File: config.mk
export PLATFORM = asap7
export DESIGN_NAME = board_mover
export DESIGN_NICKNAME = d
export VERILOG_FILES = /design/src/rtl/board_mover.sv
export SDC_FILE = /design/constraint.sdc
export NUM_CORES = 1
export LEC_CHECK = 0
export BUFFER_PORTS_ARGS = -buffer_cell BUFx2_ASAP7_75t_R
export CAP_MARGIN = 20
export CORE_ASPECT_RATIO = 1.75
export CORE_UTILIZATION = 55
export CORNER = TC
export CTS_CLUSTER_SIZE = 12
export DETAILED_ROUTE_END_ITERATION = 10
export GPL_ROUTABILITY_DRIVEN = 0
export PLACE_DENSITY = 0.79
export SETUP_SLACK_MARGIN = 2.0
export SLEW_MARGIN = 10
export SYNTH_ARGS = -nofsm -noshare
export SYNTH_HDL_FRONTEND = slang
export SYNTH_SLANG_ARGS = --single-unit
File: constraint.sdc
# times in ps, capacitances in fF
create_clock -name clk -period 360 [get_ports clk]
set_input_delay 90 -clock clk [delete_from_list [all_inputs] [get_ports clk]]
set_output_delay 90 -clock clk [all_outputs]
set_load 1 [all_outputs]
File: src/rtl/board_mover.sv
// board_mover: 4x4 board player position, collected-cell tracking and per-move prize output (clk, reset, move_valid/direction/move_ready in; new_place/prize/place_valid/moves_left/collected/game_over out)
module board_mover #(
  parameter logic [3:0]  START_PLACE = 4'd0,
  parameter logic [3:0]  MAX_MOVES   = 4'd15,
  parameter logic [63:0] PRIZE_INIT  = 64'hFEDC_BA98_7654_3210
) (
  input  logic        clk,
  input  logic        reset,
  input  logic        move_valid,
  input  logic [1:0]  direction,
  output logic        move_ready,
  output logic [3:0]  new_place,
  output logic [3:0]  prize,
  output logic        place_valid,
  output logic [3:0]  moves_left,
  output logic [15:0] collected,
  output logic        game_over
);
  typedef enum logic {PLAY, DONE} state_t;
  state_t state, state_n;
  logic [1:0] row, col, trow, tcol;
  logic [3:0] target, pz, left_n;
  logic [15:0] coll_n;
  logic accept;
  assign row = new_place[3:2];
  assign col = new_place[1:0];
  assign move_ready = (state == PLAY) && !reset;
  assign game_over = (state == DONE);
  assign accept = move_valid && move_ready && (moves_left != 4'd0);
  always_comb begin
    trow = direction == 2'b00 ? (row == 2'd0 ? row : row - 2'd1) :
           direction == 2'b10 ? (row == 2'd3 ? row : row + 2'd1) : row;
    tcol = direction == 2'b11 ? (col == 2'd0 ? col : col - 2'd1) :
           direction == 2'b01 ? (col == 2'd3 ? col : col + 2'd1) : col;
    target = {trow, tcol};
    pz = collected[target] ? 4'd0 : PRIZE_INIT[{target, 2'b00} +: 4];
    coll_n = collected | (16'd1 << target);
    left_n = moves_left - 4'd1;
    state_n = accept && (left_n == 4'd0 || coll_n == 16'hFFFF) ? DONE : state;
  end
  always_ff @(posedge clk) begin
    if (reset) begin
      state       <= PLAY;
      new_place   <= START_PLACE;
      prize       <= 4'd0;
      place_valid <= 1'b0;
      moves_left  <= MAX_MOVES;
      collected   <= 16'd1 << START_PLACE;
    end else begin
      state       <= state_n;
      place_valid <= accept;
      if (accept) begin
        new_place  <= target;
        prize      <= pz;
        moves_left <= left_n;
        collected  <= coll_n;
      end
    end
  end
endmodule
# Yosys cells after proc, flatten, opt, wreduce, memory -nomap -nowiden
# Cells that the tools add are included.
[word_totals]
inputBits = 5
ff_bits = 30
out_inout_bits = 31
elab_cells = 44
[op_classes]
bitwise_logic = 2
n_lt_le_gt_ge = 1
add_sub_neg = 5
eq_ne = 6
muxes = 11
shift = 2
n_reduce_logical = 11
[op_table]
columns = ["cell", "count"]
rows = [
  ["64-bit by 7-bit indexed part select with 4-bit output (first input constant)", 1],
  ["16-bit equality test (second input constant)", 1],
  ["2-bit two-way mux", 8],
  ["16-bit OR", 1],
  ["1-bit by 4-bit left shift with 16-bit output (first input constant)", 1],
  ["2-bit equality test (second input constant)", 4],
  ["2-bit logical NOT", 3],
  ["4-bit by 5-bit less-than comparator with 1-bit output (second input constant)", 1],
  ["2-bit by 1-bit adder with 2-bit output (second input constant)", 2],
  ["1-bit binary-select mux with 4-bit select", 1],
  ["1-bit logical AND", 4],
  ["4-bit logical NOT", 1],
  ["4-bit two-way mux", 1],
  ["4-bit nonzero test", 1],
  ["2-bit by 1-bit subtractor with 2-bit output (second input constant)", 2],
  ["4-bit by 1-bit subtractor with 4-bit output (second input constant)", 1],
  ["2-bit by 1-bit equality test with 1-bit output (second input constant)", 1],
  ["1-bit logical NOT", 1],
  ["1-bit logical OR", 1],
  ["1-bit two-way mux", 1],
  ["1-bit NOT", 1],
]

# Depth between registers and ports, before layout
# Gate-level depths: netlist of the first run.
[depth]
depth_word = 9
depth_mapped = 9

# Worst setup path after synthesis of the first run
# OpenSTA, ideal clock, no wires.
[synth_timing]
path_type = "input port to flip-flop"
startpoint = "input port direction[0]"
endpoint = "register state, in the netlist game_over"
path_buffers = 2
path_slack_ps = 18.6
t_arrival_ps = 320.6
setup_time_ps = 20.8
stages = 9
cell_sequence = "BUFx6f -> BUFx3 -> NOR2x1 -> AND3x1 -> AOI211x1 -> OA21x2 -> OR4x1 -> OR4x1 -> AOI221x1"
[synth_via]
elab_chain_len = 8
elab_cells_between_ends = 13
cone_classes = "eq/ne: 4; shift: 1; mux: 4; bitwise: 1; reduce/logical: 3"
[synth_lines]
columns = ["item", "line_no", "source"]
rows = [
  ["from (decl)", "10", "input logic [1:0] direction,"],
  ["2-bit by 1-bit equality test with 1-bit output / 2-bit equality test (equally long branches)", "34, 32", ""],
  ["2-bit two-way mux (on tied branches)", "34, 32", ""],
  ["2-bit two-way mux (on tied branches)", "33, 31", ""],
  ["1-bit by 4-bit left shift with 16-bit output *", "37", "coll_n = collected | (16'd1 << target);"],
  ["16-bit OR *", "37", ""],
  ["16-bit equality test *", "39", "state_n = accept && (left_n == 4'd0 || coll_n == 16'hFFFF) ? DONE : state;"],
  ["1-bit logical OR *", "39", ""],
  ["1-bit logical AND *", "39", ""],
  ["to (signal assigned)", "50", "state <= state_n;"],
  ["to (decl)", "20", "state_t state, state_n;"],
]
# Every way passes the cells marked *; elsewhere a longest branch is shown, timed or not.
# A chain may end at the register's enable or synchronous reset.

# Worst setup path after layout of the first run
[layout_timing]
startpoint = "register new_place[1]"
endpoint = "register state, in the netlist game_over"
[layout_via]
elab_chain_len = 9
elab_cells_between_ends = 13
cone_classes = "add/sub: 2; eq/ne: 2; shift: 1; mux: 4; bitwise: 1; reduce/logical: 3"
[layout_lines]
columns = ["item", "line_no", "source"]
rows = [
  ["from (decl)", "12", "output logic [3:0] new_place,"],
  ["from (signal assigned)", "53", "new_place <= target;"],
  ["2-bit by 1-bit adder with 2-bit output / 2-bit equality test (equally long branches)", "34", "direction == 2'b01 ? (col == 2'd3 ? col : col + 2'd1) : col;"],
  ["2-bit two-way mux (2 in series)", "34", ""],
  ["2-bit two-way mux *", "33", "tcol = direction == 2'b11 ? (col == 2'd0 ? col : col - 2'd1) :"],
  ["1-bit by 4-bit left shift with 16-bit output *", "37", ""],
  ["16-bit OR *", "37", ""],
  ["16-bit equality test *", "39", ""],
  ["1-bit logical OR *", "39", ""],
  ["1-bit logical AND *", "39", ""],
]
# Marked as above.

==> flow_summary.toml, run 1 <==
[clocking]
cts_root_buf = "BUFx2"
cts.sink_count = 30
clkTransAtPathRegs_ps = 29
clock_latency_ps = 50
clock_path_buffers = 2
cts_buffers = 5
cts_hold_buffers = 0
cts_tree = "built"
htree_levels = 2
cts_setup_buffers = 0
postCtsResizedCells = 0

[grt]
grt_overflow_total = 0
grt_pass1_wl_mm = 1.02
grtUsageTotal_pct = 9.16
grt_pass1_vias = 2252
grt_max_degree = 20

[floorplanning]
die_h_um = 11.5
initial_core_util_pct = 57.5
die_x_um = 7.41
rows = 34
io_pins = 36
dieArea_sq_um = 85.1
core_area_sq_um = 49.1

[timing]
max_slew_margin_pct = 71.6
hold_viol = 0
skew_ps = 4.12
hold_ws_ps = 55.5
fmax_ghz = 2.94
worst_pin_slew_ps = 90.9
setup-violations-final = 0
final.setup.tns_ps = 0
report.final.slew_viol_count = 0
period_share_pct = 94.6
rsz0062_at_grt = "no"
min_period_ps = 340

[hold_path]
min-delay-start = "moves_left[3]$_SDFFE_PP1P_"
hold_path.class = "reg2reg"
hold_path_end = "moves_left[3]$_SDFFE_PP1P_"
hold_depth = 1

[yosys]
syn_area_sq_um = 28.2
ys_ff_latch = 30
syn_avg_cell_area_sq_um = 0.118
ys_seq_area_share_pct = 31.0
syn_nets = 245
yosysUniqueCellTypes = 33
netlist_instances = 240
ys_warn_count = 1

[placed_design]
placed_cells = 350
dpl.hpwl_um = 511
io_buffers = 35
placed_area_sq_um = 33.3

[flow_run]
max_cap_viol_count = 0

[worst_setup_path]
crit_buf_inv = 1
r2r_cells = 7
cp.arrival_ps = 375
slowest_stage = "DFFHQNx1"
endpoint_kind = "flip-flop"
worstReg2RegEnd = "game_over$_SDFFE_PP0P_"
crit_chain = "INVx1 -> AO211x2 -> OR3x1 -> AO22x1 -> OR4x1 -> OR4x1 -> AOI221x1"
worstSetupPathType = "reg2reg"
cpPeakStageDelay_ps = 86
critPathMaxFanout = 9
path_delay_family = "simple AND/OR/NAND/NOR gates"
start_kind = "flip-flop"
path_common_cell = "OR4x1"
reg2reg_slack_ps = 20
required_ps = 395
r2r_start = "new_place[1]$_SDFFE_PP0P_"

[drt]
wl_per_cell_um = 1.78
drc = 0
drt.antenna.violating_nets = 0
vias = 2336
viasPerCell = 6.54
drt_iter0_markers = 68
dr.pass1.iters = 3
routed_wl_um = 634

[layout]
antenna_cells = 0
layout.nets = 294
multi_input_area_sq_um = 16.5
ff_latch_area_sq_um = 8.75
stdcell_count = 357
drive_gt1_share_pct = 43.3
n_fill_cell = 290
final_area_sq_um = 33.8
syn_to_final_growth_pct = 19.7

[power_and_ir_drop]
powerDensity_nw_per_um2 = 6260
p_leak_nw = 31.9
ir_drop_v = 0.00326
p_total_mw = 0.211

[outcome]
status = "finished, final reports clean"
kinds of logic (layout without fill, tap and decap cells):
| group | count (synthesis) | in the layout | synth area share (%) |
|---|---|---|---|
| AO/OA/AOI/OAI | 81 | 81 | 32.4 |
| AND/OR/NAND/NOR | 79 | 79 | 25.5 |
| buffers and inverters | 49 | 98 | 10.6 |
| flip-flops | 30 | 30 | 31.0 |
| XOR/XNOR | 1 | 1 | 0.568 |
Yosys cell counts:
cell type   n  area share (%)
INVx1      33             5.1
DFFHQNx1   30              31
OA21x2     30              11
OR3x1      22             6.8
AO21x1     18             5.6
NOR2x1     17             5.3
AND2x2     11             3.4
OA211x2     7             2.9
OR4x1       7             2.5
AOI21x1     6             2.5
NAND2x1     6             1.9
OR2x2       6             1.9
AND3x1      5             1.6
AO32x1      5             2.1
BUFx2       5             1.3
BUFx6f      4             2.1
AND4x1      3             1.1
AO211x2     2             1.7
AO22x1      2            0.93
AOI211x1    2             1.2
BUFx3       2            0.62
BUFx4f      2            0.83
INVx2       2            0.41
OA22x2      2             1.0
OAI21x1     2            0.83
OAI22x1     2             1.0
AND2x4      1            0.52
AO221x1     1            0.52
AOI221x1    1            0.72
AOI22x1     1            0.52
INVx3       1            0.26
NAND3x1     1            0.57
XNOR2x2     1            0.57
state kept, by name (all words and copies together) (netlist names):
| signal | count |
|---|---|
| new_place | 4 |
| collected | 16 |
| prize | 4 |
| game_over | 1 |
| moves_left | 4 |
| place_valid | 1 |
placed cells by master (no fill, tap or decap), types with 2 or more instances in the layout:
| cell | synthesis | routed |
|---|---|---|
| AND2x2 | 11 | 11 |
| AND3x1 | 5 | 5 |
| AND4x1 | 3 | 3 |
| AO211x2 | 2 | 2 |
| AO21x1 | 18 | 18 |
| AO22x1 | 2 | 2 |
| AO32x1 | 5 | 5 |
| AOI211x1 | 2 | 2 |
| AOI21x1 | 6 | 6 |
| BUFx2 | 5 | 42 |
| BUFx3 | 2 | 18 |
| BUFx6f | 4 | 2 |
| DFFHQNx1 | 30 | 30 |
| INVx1 | 33 | 33 |
| INVx2 | 2 | 2 |
| NAND2x1 | 6 | 6 |
| NOR2x1 | 17 | 17 |
| OA211x2 | 7 | 7 |
| OA21x2 | 30 | 30 |
| OA22x2 | 2 | 2 |
| OAI21x1 | 2 | 2 |
| OAI22x1 | 2 | 2 |
| OR2x2 | 6 | 6 |
| OR3x1 | 22 | 22 |
| OR4x1 | 7 | 7 |
layer usage:
metal | global-route usage, % | routed length, um | vias up
M6 | 0 | 0 | 0
M5 | 3.49 | 25 | 0
M1 | - | - | 928
M7 | 0 | 0 | -
M3 | 22.0 | 361 | 129
M4 | 2.46 | 41 | 30
M2 | 15.7 | 206 | 1249
metrics by stage:
stage	worst slack (ps)	utilization [%]
3_3_place_gp	2.85	67.8
5_1_grt	10.0	68.8
4_1_cts	22.4	68.8
2_1_floorplan	18.6	-
3_5_place_dp	0.249	67.8
6_report	19.6	68.8
worst max path at each step:
stage	start	endpoint	depth (start not counted)
finish	new_place[1]$_SDFFE_PP0P_	game_over$_SDFFE_PP0P_	7
global route	new_place[1]$_SDFFE_PP0P_	game_over$_SDFFE_PP0P_	7
CTS	new_place[1]$_SDFFE_PP0P_	game_over$_SDFFE_PP0P_	7
detailed placement	direction[1]	game_over$_SDFFE_PP0P_	8
global placement	direction[1]	game_over$_SDFFE_PP0P_	8
floorplan	direction[0]	game_over$_SDFFE_PP0P_	9
report_power, final:
| part | leakage (nW) | switching [mW] | internal [mW] | total, mW |
|---|---|---|---|---|
| combinational | 24.8 | 0.0275 | 0.0260 | 0.0535 |
| clock | 0.477 | 0.0321 | 0.0196 | 0.0517 |
| sequential | 6.59 | 0.00404 | 0.102 | 0.106 |
final cells by class:
class | count | area share, %
tap | 68 | 5.87
multi-input combinational | 161 | 48.8
sequential | 30 | 25.9
clock buffer | 7 | 1.51
timing repair buffer | 55 | 13.1
inverter | 36 | 4.84
No activity file was read; power rests on OpenSTA's default activity.
==> run 2: changes to the inputs <==
==> constraint.sdc (replaced) <==
# times in ps, capacitances in fF
create_clock -name clk -period 360 [get_ports clk]
set_input_delay 18 -clock clk [delete_from_list [all_inputs] [get_ports clk]]
set_output_delay 18 -clock clk [all_outputs]
set_load 1 [all_outputs]
==> run 2 against run 1 <==
Effect of this change: maximum frequency up 4.7%; routed wire length down 0.79%; non-clock buffer count down 11; cell count down 2.8%; largest cell class unchanged; largest power group unchanged; sequential cell count unchanged; sequential power about the same; global-route usage about the same; sequential share of layout area up 0.65 points; cell area down 2.5%.
==> flow_summary.toml, run 2 (synthesis gave the netlist of run 1 again) <==
[outcome]
status = "finished, final reports clean"

[drt]
wl_per_cell_um = 1.81
drt_iter0_markers = 61
drc = 0
dr.pass1.iters = 2
drt.antenna.violating_nets = 0
routed_wl_um = 629
vias = 2297
viasPerCell = 6.62

[clocking]
cts.sink_count = 30
cts_root_buf = "BUFx2"
cts_tree = "built"
cts_hold_buffers = 0
cts_buffers = 5
clkTransAtPathRegs_ps = 30
htree_levels = 2
clock_latency_ps = 51
clock_path_buffers = 2
postCtsResizedCells = 0
cts_setup_buffers = 0

[layout]
postLayoutCoreUtil_pct = 67.1
layout.nets = 283
largest_reg_flops = 16
final_area_sq_um = 32.9
stdcell_count = 347
drive_gt1_share_pct = 41.2
syn_to_final_growth_pct = 16.7
antenna_cells = 0
top_register = "collected"
final_common_cell = "BUFx2"
layout_common_cells = "BUFx2 (41), INVx1 (33), OA21x2 (30), DFFHQNx1 (30), OR3x1 (22)"

[floorplanning]
io_pins = 36
initial_core_util_pct = 57.5
core_area_sq_um = 49.1
die_x_um = 7.41
die_h_um = 11.5
dieArea_sq_um = 85.1
rows = 34

[power_and_ir_drop]
powerDensity_nw_per_um2 = 6780
p_comb_share_pct = 22.5
p_clk_share_pct = 30.2
p_sw_mw = 0.0650
p_leak_nw = 30.6
p_total_mw = 0.223
ir_drop_v = 0.00305
seqPwrFrac_pct = 47.3
power.internal_mw = 0.158
sw_frac_of_total_pct = 29.1

[worst_setup_path]
required_ps = 396
start_kind = "flip-flop"
cp.arrival_ps = 362
reg2reg_slack_ps = 35
r2r_cells = 7
critPathMaxFanout = 10
endpoint_kind = "flip-flop"
worstSetupPathType = "reg2reg"
startpoint = "new_place[1]$_SDFFE_PP0P_"
r2r_start = "new_place[1]$_SDFFE_PP0P_"
worstReg2RegEnd = "game_over$_SDFFE_PP0P_"

[timing]
fin_ws_ps = 34.7
hold_viol = 0
report.final.slew_viol_count = 0
rsz0062_at_grt = "no"
setup-violations-final = 0
fmax_ghz = 3.07
hold_ws_ps = 10.5
max_slew_margin_pct = 74.3
skew_ps = 4.77
min_period_ps = 325
period_share_pct = 90.4
worst_pin_slew_ps = 82.4
final.setup.tns_ps = 0

[grt]
grtUsageTotal_pct = 9.11
grt_max_degree = 20
grt_pass1_wl_um = 997
grt_overflow_total = 0
grt_pass1_vias = 2177

[placed_design]
io_buffers = 35
placed_cells = 339
placed_area_sq_um = 32.2
dpl.hpwl_um = 505
post-place-ws_ps = 38.4

[hold_path]
hold_depth = 4
hold_path_end = "moves_left[3]$_SDFFE_PP1P_"
hold_path.class = "in2reg"
min-delay-start = "reset"

[flow_run]
max_cap_viol_count = 0
## run 2: worst max-delay path by stage
stage | to | slack [ps]
after floorplan | game_over$_SDFFE_PP0P_ | 50
after global placement | game_over$_SDFFE_PP0P_ | 41
after detailed placement | game_over$_SDFFE_PP0P_ | 38
after CTS | game_over$_SDFFE_PP0P_ | 34
after global routing | game_over$_SDFFE_PP0P_ | 23
final | game_over$_SDFFE_PP0P_ | 35
## run 2: critical path, stage by stage (launching register included)
cell      delay [ps]
DFFHQNx1          73
INVx1             44
OR3x1             46
AND2x4            28
OA21x2            25
OR4x1             37
OR4x1             40
AOI221x1          16
## run 2: per-layer routing
metal	track usage, %	vias up	wire, um
M1	-	907	-
M2	15.5	1215	195
M3	21.6	149	357
M4	2.55	26	51
M5	3.87	0	24
M6	0	0	0
M7	0	-	0
## run 2: area by class of cell
type                            instances  area [sq um]
Inverter                               36          1.63
Timing Repair Buffer                   44          3.34
Tap cell                               68          1.98
Clock buffer                            8         0.758
Multi-Input combinational cell        161          16.5
Fill cell                             284          16.1
Sequential cell                        30          8.75
## run 2: power by group through the flow
stage / combinational [mW] / sequential [mW] / clock [mW]
6_report: 0.0503 / 0.106 / 0.0674
5_1_grt: 0.0523 / 0.106 / 0.0707
4_1_cts: 0.0499 / 0.106 / 0.0678
3_5_place_dp: 0.0497 / 0.110 / 0
3_3_place_gp: 0.0495 / 0.110 / 0
2_1_floorplan: 0.0432 / 0.109 / 0
==> run 3: changes to the inputs <==
--- a/config.mk
+++ b/config.mk
@@ -14,6 +14,7 @@
 export DETAILED_ROUTE_END_ITERATION = 10
 export GPL_ROUTABILITY_DRIVEN = 0
 export PLACE_DENSITY = 0.79
+export REMOVE_ABC_BUFFERS = 1
 export SETUP_SLACK_MARGIN = 2.0
 export SLEW_MARGIN = 10
 export SYNTH_ARGS = -nofsm -noshare
==> run 3 against run 2 <==
Effect of this change: cell count down 0.86%; sequential cell count stayed put; combinational power fell by 2%; sequential share of layout area rose by 0.35 points; routed wire length down 3.0%; clock skew shrank 1.0 ps; total power is 7.4% lower; non-clock buffer count down 2; via count down 3.6%; die area unchanged; register-to-register slack worse by 8 ps; largest cell class unchanged; highest routed layer unchanged.
==> flow_summary.toml, run 3 (synthesis gave the netlist of run 1 again) <==
[hold_path]
hold_path_end = "collected[6]$_SDFFE_PP0P_"
hold_depth = 3
hold_path.class = "in2reg"
min-delay-start = "reset"

[power_and_ir_drop]
ir_drop_v = 0.00288
p_leak_nw = 30.0
p_total_mw = 0.207
powerDensity_nw_per_um2 = 6360

[layout]
top_register = "collected"
postLayoutCoreUtil_pct = 66.3
antenna_cells = 0
syn_to_final_growth_pct = 15.2
stdcell_count = 344
drive_gt1_share_pct = 40.6
final_common_cell = "BUFx2"
layout_common_cells = "BUFx2 (42), INVx1 (33), OA21x2 (30), DFFHQNx1 (30), OR3x1 (22)"
layout.nets = 281
largest_reg_flops = 16
final_area_sq_um = 32.5

[placed_design]
placed_cells = 337
post-place-ws_ps = 33.0
dpl.hpwl_um = 501
io_buffers = 35
placed_area_sq_um = 32.0

[floorplanning]
initial_core_util_pct = 57.5
die_h_um = 11.5
die_x_um = 7.41
io_pins = 36
dieArea_sq_um = 85.1
rows = 34
core_area_sq_um = 49.1

[timing]
worst_pin_slew_ps = 77.1
report.final.slew_viol_count = 0
fmax_ghz = 3.00
hold_ws_ps = 16.3
fin_ws_ps = 27.0
final.setup.tns_ps = 0
skew_ps = 3.77
rsz0062_at_grt = "no"
min_period_ps = 333
max_slew_margin_pct = 75.9
period_share_pct = 92.5
setup-violations-final = 0
hold_viol = 0

[drt]
wl_per_cell_um = 1.77
drc = 0
drt.antenna.violating_nets = 0
dr.pass1.iters = 3
drt_iter0_markers = 43
viasPerCell = 6.44
routed_wl_um = 610
vias = 2214

[clocking]
cts_tree = "built"
clock_path_buffers = 2
cts_root_buf = "BUFx2"
htree_levels = 2
cts_hold_buffers = 0
clkTransAtPathRegs_ps = 27
clock_latency_ps = 50
cts_buffers = 5
postCtsResizedCells = 0
cts.sink_count = 30
cts_setup_buffers = 0

[outcome]
status = "finished, final reports clean"

[worst_setup_path]
critPathMaxFanout = 10
startpoint = "new_place[2]$_SDFFE_PP0P_"
worstSetupPathType = "reg2reg"
r2r_cells = 7
required_ps = 406
worstReg2RegEnd = "prize[1]$_SDFFE_PP0P_"
endpoint_kind = "flip-flop"
r2r_start = "new_place[2]$_SDFFE_PP0P_"
start_kind = "flip-flop"
reg2reg_slack_ps = 27
cp.arrival_ps = 379

[flow_run]
max_cap_viol_count = 0

[grt]
grt_pass1_wl_um = 990
grt_max_degree = 20
grt_overflow_total = 0
grtUsageTotal_pct = 8.89
grt_pass1_vias = 2173
==> run 3: metal layers <==
metal / up-vias / global-route usage, % / routed length, um / share of wire (%)
M1: 902 / - / - / -
M2: 1168 / 15.1 / 192 / 31
M3: 117 / 21.5 / 353 / 58
M4: 27 / 2.55 / 42 / 6.9
M5: 0 / 3.12 / 22 / 3.6
M6: 0 / 0 / 0 / 0
M7: - / 0 / 0 / 0
==> run 3: worst max path at each step <==
| stage | cells after the start | end |
|---|---|---|
| after detailed placement | 7 | prize[1]$_SDFFE_PP0P_ |
| final | 7 | prize[1]$_SDFFE_PP0P_ |
| after global placement | 7 | prize[0]$_SDFFE_PP0P_ |
| after floorplan | 7 | game_over$_SDFFE_PP0P_ |
| after CTS | 7 | prize[1]$_SDFFE_PP0P_ |
| after global routing | 7 | prize[0]$_SDFFE_PP0P_ |
==> run 3: layout make-up <==
cell class | instances | area [sq um]
flip-flops and latches | 30 | 8.75
inverters | 36 | 1.63
well taps | 68 | 1.98
multi-input cells | 161 | 16.5
repair buffers | 42 | 3.16
fillers | 293 | 16.6
clock buffers | 7 | 0.510
==> run 3: critical path, cell delays in order, from the launching register on <==
cell,delay [ps]
DFFHQNx1,84
AND2x2,37
OR3x1,35
OA211x2,39
OA211x2,37
AO32x1,32
OA211x2,34
AO32x1,32
==> run 3: where the power goes <==
part | internal [mW] | switching, mW
logic | 0.0224 | 0.0270
clock network | 0.0196 | 0.0321
registers | 0.102 | 0.00351
